$ cat config.mk
export PLATFORM = ihp-sg13g2
export DESIGN_NAME = loba3_seq
export DESIGN_NICKNAME = d
export VERILOG_FILES = /design/src/rtl/loba3_seq.sv
export SDC_FILE = /design/constraint.sdc
export NUM_CORES = 1
export LEC_CHECK = 0
export BUFFER_PORTS_ARGS = -buffer_cell sg13g2_buf_2
export CAP_MARGIN = 10
export CORE_MARGIN = 20
export CORE_UTILIZATION = 40
export CTS_BUF_LIST = sg13g2_buf_16
export DETAILED_ROUTE_END_ITERATION = 8
export SETUP_SLACK_MARGIN = 0.05
export SYNTH_ARGS = -nofsm -noshare
export SYNTH_HDL_FRONTEND = slang
export SYNTH_SLANG_ARGS = --single-unit
$ cat constraint.sdc
create_clock -name clk -period 5.8 [get_ports clk]
set_input_delay 0.29 -clock clk [delete_from_list [all_inputs] [get_ports clk]]
set_output_delay 0.29 -clock clk [all_outputs]
set_load 0.02 [all_outputs]
$ cat src/rtl/loba3_seq.sv
// Sequential LOBA approximate multiplier: splits each operand into two leading-one
// windows and accumulates the nonzero window products through one shared WxW multiplier.
module loba3_seq #(
  parameter int unsigned N = 16,
  parameter int unsigned W = 4
) (
  input  logic           clk,
  input  logic           rst,
  input  logic           in_valid,
  output logic           in_ready,
  input  logic [N-1:0]   A,
  input  logic [N-1:0]   B,
  output logic           out_valid,
  input  logic           out_ready,
  output logic [2*N-1:0] P,
  output logic [2:0]     terms,
  output logic           busy
);

  localparam int unsigned SW = $clog2(N) + 1;

  typedef enum logic [1:0] {IDLE, SPLIT, MAC, DONE} state_t;

  state_t state, state_next;

  logic [N-1:0]   a_reg, b_reg;
  logic [W-1:0]   ah_r, al_r, bh_r, bl_r;
  logic [SW-1:0]  sah_r, sal_r, sbh_r, sbl_r;
  logic [3:0]     pend;
  logic [2*N-1:0] acc;
  logic [2:0]     term_cnt;

  // Returns {shift, mantissa} of the W-bit window starting at the leading one of x.
  function automatic logic [SW+W-1:0] win(input logic [N-1:0] x);
    int unsigned k;
    logic [SW-1:0] s;
    k = 0;
    for (int unsigned i = 0; i < N; i++) begin
      if (x[i]) k = i;
    end
    s = (k >= W - 1) ? SW'(k - (W - 1)) : '0;
    return {s, W'(x >> s)};
  endfunction

  logic [W-1:0]  ah_c, al_c, bh_c, bl_c;
  logic [SW-1:0] sah_c, sal_c, sbh_c, sbl_c;
  logic [N-1:0]  ra_c, rb_c;
  logic [3:0]    mask_c;

  always_comb begin
    {sah_c, ah_c} = win(a_reg);
    ra_c          = a_reg - (N'(ah_c) << sah_c);
    {sal_c, al_c} = win(ra_c);
    {sbh_c, bh_c} = win(b_reg);
    rb_c          = b_reg - (N'(bh_c) << sbh_c);
    {sbl_c, bl_c} = win(rb_c);
    mask_c = {(al_c != '0) && (bl_c != '0), (al_c != '0) && (bh_c != '0),
              (ah_c != '0) && (bl_c != '0), (ah_c != '0) && (bh_c != '0)};
  end

  // Term index bit 1 picks the A low window, bit 0 the B low window.
  logic [1:0]     idx;
  logic [3:0]     pend_next;
  logic [W-1:0]   ma, mb;
  logic [SW:0]    sh;
  logic [2*W-1:0] prod;
  logic [2*N-1:0] term;

  always_comb begin
    idx = 2'd3;
    if (pend[0])      idx = 2'd0;
    else if (pend[1]) idx = 2'd1;
    else if (pend[2]) idx = 2'd2;
    pend_next = pend & ~(4'b0001 << idx);
    ma   = idx[1] ? al_r : ah_r;
    mb   = idx[0] ? bl_r : bh_r;
    sh   = (idx[1] ? {1'b0, sal_r} : {1'b0, sah_r}) + (idx[0] ? {1'b0, sbl_r} : {1'b0, sbh_r});
    prod = (2*W)'(ma) * (2*W)'(mb);
    term = (2*N)'(prod) << sh;
  end

  always_ff @(posedge clk) begin
    if (rst) state <= IDLE;
    else     state <= state_next;
  end

  always_comb begin
    state_next = state;
    case (state)
      IDLE:    if (in_valid) state_next = SPLIT;
      SPLIT:   state_next = (mask_c == '0) ? DONE : MAC;
      MAC:     if (pend_next == '0) state_next = DONE;
      DONE:    if (out_ready) state_next = IDLE;
      default: state_next = IDLE;
    endcase
  end

  always_ff @(posedge clk) begin
    if (rst) begin
      a_reg    <= '0;
      b_reg    <= '0;
      ah_r     <= '0;
      al_r     <= '0;
      bh_r     <= '0;
      bl_r     <= '0;
      sah_r    <= '0;
      sal_r    <= '0;
      sbh_r    <= '0;
      sbl_r    <= '0;
      pend     <= '0;
      acc      <= '0;
      term_cnt <= '0;
    end else begin
      case (state)
        IDLE: begin
          if (in_valid) begin
            a_reg <= A;
            b_reg <= B;
          end
        end
        SPLIT: begin
          ah_r     <= ah_c;
          al_r     <= al_c;
          bh_r     <= bh_c;
          bl_r     <= bl_c;
          sah_r    <= sah_c;
          sal_r    <= sal_c;
          sbh_r    <= sbh_c;
          sbl_r    <= sbl_c;
          pend     <= mask_c;
          acc      <= '0;
          term_cnt <= '0;
        end
        MAC: begin
          acc      <= acc + term;
          term_cnt <= term_cnt + 3'd1;
          pend     <= pend_next;
        end
        default: ;
      endcase
    end
  end

  assign in_ready  = (state == IDLE);
  assign out_valid = (state == DONE);
  assign busy      = (state != IDLE);
  assign P         = acc;
  assign terms     = term_cnt;

endmodule

==> results of run 1 <==
-- synthesized netlist by cell type (4+ instances only) --
cell type and count:
buf_4 19, nand4_1 17, nand3_1 99, nor2b_1 22
buf_8 11, xor2_1 13, nand2b_1 24, nor3_1 58
a22oi_1 41, nand3b_1 13, nor4_2 4, nor2_2 4
nor2_1 170, a221oi_1 56, or4_1 12, and3_1 19
buf_2 40, and4_1 9, or2_1 26, or3_1 11
a21oi_2 8, o21ai_1 139, and2_1 70, and3_2 5
dfrbpq_1 105, inv_1 85, xnor2_1 27, a21o_1 60
nor4_1 20, mux2_1 67, a21oi_1 187, buf_1 195
mux4_1 5, nand2_1 226
-- metal layers --
metal / GRT usage, % / vias up / part of all wire [%]
Metal4: 0.214 / 13 / 5.1
Metal5: 0 / - / 0.13
Metal3: 14.0 / 444 / 47
Metal2: 19.3 / 5834 / 48
Metal1: - / 6450 / -
-- cell families after synthesis --
logic type	count (synthesis)
AO/OA/AOI/OAI	493
AND/OR/NAND/NOR	813
other	1
flip-flops	105
multiplexers	73
buffers and inverters	352
XOR/XNOR	40
-- worst paths after layout --
path / cells after the start / endpoint / from / slack (ns)
worst min-delay path: 2 / state[1]$_SDFFE_PP0P_ / out_ready / 0.23
worst max-delay path: 25 / P[31]$_SDFFE_PP0P_ / pend[0]$_SDFFE_PP0P_ / 0.51
worst max register to register: 25 / P[31]$_SDFFE_PP0P_ / pend[0]$_SDFFE_PP0P_ / 0.51
worst min register to register: 2 / sbl_r[3]$_SDFFE_PP0P_ / sbl_r[3]$_SDFFE_PP0P_ / 0.30
-- power groups by stage --
stage	Sequential [mW]	Clock [mW]	Combinational (mW)
floorplan	1.21	0	2.28
global placement	1.28	0	2.52
detailed placement	1.28	0	2.55
CTS	1.27	0.676	2.55
global route	1.29	0.700	2.86
finish	1.27	0.661	2.60
-- cell type report --
| cell class | count | area share, % |
|---|---|---|
| multi-input combinational | 1419 | 62.4 |
| sequential | 105 | 22.6 |
| timing repair buffer | 173 | 6.09 |
| clock buffer | 17 | 3.38 |
| tie | 105 | 3.34 |
| inverter | 87 | 2.11 |
| clock inverter | 7 | 0.167 |
-- through the flow --
step / instance area [um2] / cells / setup slack (ns) / power (mW)
final: 22800 / 1913 / 0.511 / 4.54
after global routing: 22800 / 1913 / 0.184 / 4.85
after CTS: 22800 / 1911 / 0.482 / 4.50
after detailed placement: 22000 / 1887 / 0.527 / 3.83
after global placement: 22000 / 1887 / 0.733 / 3.80
after floorplan: 22900 / 1981 / 1.45 / 3.49
-- repair_timing --
| action | 4_1_cts | 5_1_grt |
|---|---|---|
| hold buffers | 0 | 0 |
| endpoints found under the setup margin | 0 | 2 |
| setup buffers | 0 | 2 |
-- worst reg2reg max path, delay by kind of cell, from the launching register on --
family | cells | stage delay (ns)
and+or+nand+nor | 6 | 0.92
xor gates and xnor gates | 2 | 0.46
AOI/OAI and AO/OA | 15 | 3.32
buffers and inverters | 1 | 0.16
DFF | 1 | 0.18
muxes | 1 | 0.15
==> summary.txt, run 1 <==
Outcome
  – Status: complete, but fails checks
  – Failing checks: fanout limit

Timing
  – Final setup viols: 0
  – Worst Max-Slew Pin Slew: 0.525 ns
  – Final Slew Violations: 0
  – Max Clock Skew: 0.0166 ns
  – Final hold slack: 0.233 ns
  – Period utilization: 91.2%
  – Min Tclk post-route: 5.29 ns
  – Fmax: 189 MHz
  – Max-fanout violation count: 1
  – Final TNS setup: 0 ns
  – Hold Vio Cnt, Final: 0
  – RSZ-0062 raised after global routing: false
  – Slew HR: 79.0%

Clocking
  – Clock transition at path regs: 0.03 ns
  – Clock latency on the worst-skew pair: 0.23 ns
  – CTS resizes: 0
  – Max clock buf depth: 2
  – TritonCTS sink count: 105
  – Inserted Clock Buffers: 17
  – H-tree Lvls: 4
  – CTS root buf: buf_16
  – CTS tree: done

Route
  – Drc violations: 0
  – Metal4 wire length: 2.44 mm
  – Drt total wl: 48.3 mm
  – Vias: 12741
  – Final ANT Viol Nets: 0
  – Metal2 WL: 23.1 mm
  – Metal3 wire len: 22.7 mm
  – Drt initial violations: 891
  – DR WL/cell: 25.2 um
  – Avg Vias per Cell: 6.66
  – DR pass1 iterations: 5

Floorplanning
  – Io pins: 74
  – Die ar.: 75900 um2
  – Die X: 275 um
  – Num rows: 61
  – Initial Util: 40.9%
  – Die Span Y: 275 um
  – Core outline area: 54200 um2
  – Tap cells: 0

Cells and area
  – Commonest non-fill, non-tap cell in the layout: nand2_1
  – Area of the multi-input gates: 14200 um2
  – Antenna cells: 0
  – Max reg flops: 32
  – Most frequent cells in the layout: 226 x nand2_1, 187 x a21oi_1, 170 x nor2_1
  – Area Overhead vs Synth: 2.88%
  – Share of cells above drive strength 1: 6.27%
  – FILL cells: 3538
  – Final net count: 1944
  – Post-layout util: 42.1%
  – FF/Latch Area: 5140 um2

Global route
  – Antenna violations before repair: 0
  – GR Overflow Total: 0
  – First-pass GRT wire length: 77.3 mm
  – Vias in the first global route: 12476
  – Total GRT Usage: 8.24%
  – Largest net degree at the start of global routing: 17

Logic synthesis
  – Main combinational cell family by area after synthesis: simple AND/OR/NAND/NOR gates
  – Simple-Gate Fraction of Synth Area: 32.0%
  – Synth area leader: dfrbpq_1
  – Xor/xnor share of the synthesized area: 2.62%
  – Post-Syn Area: 22200 um2
  – Largest cells by area after synthesis: dfrbpq_1 23%, a21oi_1 7.7%, nand2_1 7.4%
  – Mux contribution to synthesized area: 6.43%
  – Post-synth cell types: 42
  – YS warnings: 1
  – Post-Syn Instances: 1877
  – Top FF cell, synth: dfrbpq_1
  – Yosys reg bits: 105
  – Compound-Gate Fraction of Synth Area: 23.1%
  – Area share of the largest cell type after synthesis: 23.2%
  – Mean post-synth cell area: 11.8 um2
  – Sequential fraction of the synthesis area: 23.2%

Setup path
  – Slowest stage delay, CP: 0.39 ns
  – CP startpoint kind: register
  – Maximum fanout along the worst path: 8
  – Critical Path Sink Type: register
  – Critical Path Most Common Cell: a221oi_1
  – Req. time, crit path: 5.90 ns
  – CP top delay family: compound AO/OA/AOI/OAI gates
  – Worst path buffer plus inverter count: 1
  – Worst path slowest cell: o21ai_1
  – Critical setup path kind: reg2reg
  – Worst EP arrival: 5.39 ns

Pwr
  – Seq pwr share: 28.1%
  – Max VDD drop: 4.11 mV
  – Gate power share: 57.3%
  – Pleak: 2030 nW
  – PD cells: 199 nW/um2
  – Sw frac: 43.3%
  – Int Power: 2.57 mW
  – Clock power frac: 14.6%
  – NetSw: 1.97 mW

Place
  – Detail Placement HPWL: 39.0 mm
  – GP Congestion: 0.537
  – # port buffers: 73

Flow run
  – Max-cap violations: 0

Min path
  – Hold crit path type: in2reg
(Power assumes the default switching activity.)
==> run 2, diff against run 1 <==
--- a/config.mk
+++ b/config.mk
@@ -5,8 +5,10 @@
 export SDC_FILE = /design/constraint.sdc
 export NUM_CORES = 1
 export LEC_CHECK = 0
+export ABC_AREA = 1
 export BUFFER_PORTS_ARGS = -buffer_cell sg13g2_buf_2
 export CAP_MARGIN = 10
+export CORE_ASPECT_RATIO = 0.5
 export CORE_MARGIN = 20
 export CORE_UTILIZATION = 40
 export CTS_BUF_LIST = sg13g2_buf_16
==> run 2 against run 1 <==
Compared with the run above:
- the flow still finishes with violations (fanout limit)
- synthesized cell count down 21%
- design area down 16%
- maximum frequency up 14%
- register-to-register slack better by 0.65 ns
- sequential share of layout area up 4.3 points
- global-route usage down 0.49 points
- worst hold slack better by 0.041 ns
- utilization up 5.0 points
- critical path type unchanged
- largest cell class unchanged
==> summary.txt, run 2 <==
Logic synthesis
  – Post-synth top cells: 298 x nand2_1, 213 x a21oi_1, 175 x o21ai_1, 159 x inv_1, 117 x nor2_1
  – Sequential fraction of the synthesis area: 30.3%
  – Post-Syn Area: 17000 um2
  – Synth area leader: dfrbpq_1
  – Post-Syn Instances: 1489
  – Yosys reg bits: 105
  – Most common cell in the netlist: nand2_1
  – Mean post-synth cell area: 11.4 um2
  – Largest cells by area after synthesis: dfrbpq_1 30%, nand2_1 13%, a21oi_1 11%
  – Area share of the largest cell type after synthesis: 30.3%
  – Top FF cell, synth: dfrbpq_1
  – Post-synth cell types: 37
  – YS warnings: 1

Cells and area
  – Max reg flops: 32
  – Area Overhead vs Synth: 12.6%
  – Share of cells above drive strength 1: 11.7%
  – Antenna cells: 0
  – Most frequent cells in the layout: 298 x nand2_1, 213 x a21oi_1, 175 x o21ai_1
  – Commonest non-fill, non-tap cell in the layout: nand2_1
  – Final net count: 1739

Setup path
  – Maximum fanout along the worst path: 8
  – Reg2reg start: b_reg[1]$_SDFFE_PP0P_
  – Worst path slowest cell: buf_1
  – Req. time, crit path: 5.90 ns
  – Worst path buffer plus inverter count: 11
  – Critical path launch point: b_reg[1]$_SDFFE_PP0P_
  – Slowest stage delay, CP: 0.20 ns
  – Critical Path Most Common Cell: nand2_1
  – Worst EP arrival: 4.74 ns
  – Critical Path Sink Type: register
  – CP startpoint kind: register
  – Critical setup path kind: reg2reg
  – CP top delay family: simple AND/OR/NAND/NOR gates

Floorplanning
  – Io pins: 74
  – Initial Util: 41.8%
  – Num rows: 37
  – Die X: 331 um
  – Die Span Y: 186 um
  – Core outline area: 40700 um2
  – Die ar.: 61600 um2
  – Tap cells: 0

Clocking
  – CTS tree: done
  – Clock transition at path regs: 0.03 ns
  – Inserted Clock Buffers: 17
  – Max clock buf depth: 2
  – Clock latency on the worst-skew pair: 0.23 ns
  – # hold bufs at CTS: 0
  – H-tree Lvls: 4
  – CTS root buf: buf_16
  – Postcts setup bufs: 0
  – TritonCTS sink count: 105
  – CTS resizes: 0

Timing
  – Final setup viols: 0
  – Fmax: 215 MHz
  – Max-fanout violation count: 1
  – Max Clock Skew: 0.00919 ns
  – Final Slew Violations: 0
  – RSZ-0062 raised after global routing: false
  – Final TNS setup: 0 ns
  – Period utilization: 80.0%
  – Min Tclk post-route: 4.64 ns
  – Worst Max-Slew Pin Slew: 0.404 ns
  – Hold Vio Cnt, Final: 0
  – Slew HR: 83.9%

Global route
  – Vias in the first global route: 9780
  – Global Route Metal3 Usage: 12.6%
  – Largest net degree at the start of global routing: 17
  – Antenna violations before repair: 0
  – Top Usage Layer GRT: Metal2
  – Total GRT Usage: 7.74%
  – GRT Metal2 Usage: 19.1%
  – Global Route Metal4 Usage: 0.0785%
  – First-pass GRT wire length: 58.2 mm
  – GR Overflow Total: 0

Min path
  – Hold crit path type: in2reg
  – HP Start: A[2]

Place
  – # port buffers: 73
  – GP Congestion: 0.505
  – Detail Placement HPWL: 29.5 mm

Route
  – Drt total wl: 35.8 mm
  – DR pass1 iterations: 4
  – DR WL/cell: 21.0 um
  – Avg Vias per Cell: 5.84
  – Metal3 wire len: 16.1 mm
  – Metal2 WL: 18.2 mm
  – Final ANT Viol Nets: 0
  – Drt initial violations: 457
  – Drc violations: 0
  – Vias: 9981
  – Metal4 wire length: 1.45 mm

Outcome
  – Failing checks: fanout limit
  – Status: complete, but fails checks

Flow run
  – Max-cap violations: 0
[run 2: cell types whose count changed after synthesis, moves of 36 or more]
cell      before  now
a21o_1        60    7
buf_1        195   43
a221oi_1      56    1
nor2_1       170  117
mux2_1        67    1
and2_1        70    4
nand2_1      226  298
o21ai_1      139  175
nor3_1        58    9
inv_1         85  159
nand2_2        0   67
[run 2: layout make-up]
type	count	area (um2)
Clock buffer	17	771
Clock inverter	7	38.1
Fill cell	2585	21500
Inverter	172	978
Multi-Input combinational cell	1148	10200
Sequential cell	105	5140
Tie cell	105	762
Timing Repair Buffer	154	1250
[run 2: cells by family after synthesis]
kind of cell	synth area share, %
XOR/XNOR	2.56
other	0.0427
flip-flops	30.3
buffers and inverters	9.68
AO/OA/AOI/OAI	22.4
AND/OR/NAND/NOR	34.7
multiplexers	0.342
[run 2: worst register-to-register path, delay by kind of cell (launching register included)]
family	cells	stage delay, ns
AO/OA/AOI/OAI	13	1.28
buffers and inverters	11	1.30
flip-flops	1	0.18
AND/OR/NAND/NOR	24	1.73
[run 2: final timing paths]
path	to	slack (ns)	cells after the start
setup / recovery	pend[3]$_SDFFE_PP0P_	1.16	48
hold / removal	a_reg[2]$_SDFFE_PP0P_	0.27	3
setup reg to reg	pend[3]$_SDFFE_PP0P_	1.16	48
hold reg to reg	P[9]$_SDFFE_PP0P_	0.31	2
[run 2: stage by stage]
stage	cells	area, um2	hold WS (ns)	util [%]	worst slack, ns
6_report	1708	19100	0.274	47.0	1.16
5_1_grt	1708	19100	0.231	47.0	0.623
3_5_place_dp	1684	18300	0.309	45.1	1.27
3_3_place_gp	1684	18300	0.311	45.1	1.30
2_1_floorplan	1593	17700	0.279	-	2.04
4_1_cts	1708	19100	0.232	47.0	1.22
[run 2: routing by layer]
metal | part of all wire (%) | vias to the layer above
Metal5 | 0 | -
Metal4 | 4.0 | 0
Metal3 | 45 | 253
Metal2 | 51 | 4453
Metal1 | - | 5275
Power of run 2 is not shown: default switching activity piles up to over one toggle a cycle in this logic, so the estimate is an artifact.
==> run 3, diff against run 2 <==
==> constraint.sdc (replaced) <==
create_clock -name clk -period 4.63 [get_ports clk]
set_input_delay 0.2315 -clock clk [delete_from_list [all_inputs] [get_ports clk]]
set_output_delay 0.2315 -clock clk [all_outputs]
set_load 0.02 [all_outputs]
==> run 3 against run 2 <==
Compared with the run above:
- the run still ends with fanout limit unresolved
- global-route usage fell by 0.10 points
- critical endpoint is now P[30]$_SDFFE_PP0P_
- maximum frequency grew 9.1%
- utilization grew 1.3 points
- sequential cell count unchanged
==> summary.txt, run 3 (synthesized netlist as in run 2, its figures left out) <==
Clocking
  – Clock latency on the worst-skew pair: 0.22 ns
  – Inserted Clock Buffers: 17
  – CTS root buf: buf_16
  – # hold bufs at CTS: 0
  – CTS tree: done
  – H-tree Lvls: 4
  – Clock transition at path regs: 0.03 ns
  – Max clock buf depth: 2
  – TritonCTS sink count: 105

Global route
  – Antenna violations before repair: 0
  – Vias in the first global route: 9832
  – First-pass GRT wire length: 57.8 mm
  – Largest net degree at the start of global routing: 17
  – GR Overflow Total: 0
  – Total GRT Usage: 7.64%

Place
  – Post-Place Cells: 1684
  – GP Congestion: 0.490
  – Detail Placement HPWL: 29.8 mm
  – # port buffers: 73

Route
  – Vias: 10229
  – DR WL/cell: 21.0 um
  – Drc violations: 0
  – DR pass1 iterations: 4
  – Final ANT Viol Nets: 0
  – Drt total wl: 37.0 mm
  – Avg Vias per Cell: 5.82
  – Drt initial violations: 523

Floorplanning
  – Die X: 331 um
  – Num rows: 37
  – Tap cells: 0
  – Die Span Y: 186 um
  – Core outline area: 40700 um2
  – Die ar.: 61600 um2
  – Io pins: 74
  – Initial Util: 41.8%

Setup path
  – Reg2reg end: P[30]$_SDFFE_PP0P_
  – Worst r2r path cells: 54
  – Slowest stage delay, CP: 0.21 ns
  – Req. time, crit path: 4.72 ns
  – Critical setup path kind: reg2reg
  – Worst path slowest cell: dfrbpq_2
  – CP startpoint kind: register
  – R2R Setup Slk: 0.37 ns
  – Critical Path Sink Type: register
  – Worst EP arrival: 4.35 ns
  – Maximum fanout along the worst path: 5
  – Reg2reg start: pend[1]$_SDFFE_PP0P_
  – Critical Path Most Common Cell: nand2_2

Cells and area
  – Final net count: 1790
  – Antenna cells: 0
  – Share of cells above drive strength 1: 13.9%
  – Max reg flops: 32
  – FILL cells: 2556
  – Area Overhead vs Synth: 15.8%
  – Commonest non-fill, non-tap cell in the layout: nand2_1
  – Post-layout util: 48.4%
  – FF/Latch Area: 5150 um2
  – Area of the multi-input gates: 10300 um2
  – Post-Layout Cell Count: 1759
  – Most frequent cells in the layout: 288 x nand2_1, 210 x a21oi_1, 175 x o21ai_1

Timing
  – Final hold slack: 0.212 ns
  – Final setup viols: 0
  – Hold Vio Cnt, Final: 0
  – Period utilization: 91.9%
  – Max-fanout violation count: 1
  – Min Tclk post-route: 4.26 ns
  – Max Clock Skew: 0.0106 ns
  – Slew HR: 87.2%
  – Worst Max-Slew Pin Slew: 0.322 ns
  – Final Slew Violations: 0
  – Fmax: 235 MHz

Outcome
  – Failing checks: fanout limit
  – Status: complete, but fails checks

Min path
  – Hold EP: a_reg[0]$_SDFFE_PP0P_
  – Hold crit path type: in2reg
  – Hold path cells: 3
  – HP Start: A[0]

Flow run
  – Max-cap violations: 0
-- run 3: worst max-delay path, delay by kind of cell (launching register included) --
kind / cells / cell delay (ns)
buf+inv: 5 / 0.44
flops: 1 / 0.21
compound gates: 5 / 0.46
simple gates: 43 / 2.84
xor+xnor: 1 / 0.14
-- run 3: metal layers --
layer	wire length, um	GRT usage [%]	vias up
Metal1	-	-	5381
Metal4	1290	0	0
Metal2	19600	19.0	4584
Metal3	16100	12.4	264
Metal5	0	0	-
-- run 3: metrics by stage --
step | worst slack (ns) | TNS (ns) | area, um2
2_1_floorplan | 0.875 | 0 | 17700
3_5_place_dp | 0.237 | 0 | 18300
3_3_place_gp | 0.348 | 0 | 18300
6_report | 0.375 | 0 | 19700
4_1_cts | 0.217 | 0 | 19200
5_1_grt | -0.00175 | -0.00203 | 19700
-- run 3: layout make-up --
| class | instances | share of cell area [%] |
|---|---|---|
| multi-input cells | 1148 | 52.2 |
| flip-flops and latches | 105 | 26.2 |
| repair buffers | 205 | 8.63 |
| inverters | 172 | 5.04 |
| clock buffers | 17 | 3.92 |
| tie cells | 105 | 3.87 |
| clock inverters | 7 | 0.194 |
-- run 3: what timing repair did --
action | 4_1_cts | 5_1_grt
resized for setup | 0 | 38
endpoints found under the setup margin | 0 | 13
setup buffers | 0 | 51
-- run 3: how the worst max path moves through the flow --
| stage | from | to | slack, ns | cells after the start |
|---|---|---|---|---|
| after floorplan | pend[1]$_SDFFE_PP0P_ | P[30]$_SDFFE_PP0P_ | 0.87 | 50 |
| after global placement | pend[1]$_SDFFE_PP0P_ | P[30]$_SDFFE_PP0P_ | 0.35 | 48 |
| after detailed placement | pend[1]$_SDFFE_PP0P_ | P[30]$_SDFFE_PP0P_ | 0.24 | 49 |
| after CTS | pend[1]$_SDFFE_PP0P_ | P[30]$_SDFFE_PP0P_ | 0.22 | 49 |
| after global routing | pend[1]$_SDFFE_PP0P_ | P[30]$_SDFFE_PP0P_ | -0.002 | 53 |
| final | pend[1]$_SDFFE_PP0P_ | P[30]$_SDFFE_PP0P_ | 0.37 | 54 |
Power of run 3 is left out for the same reason.
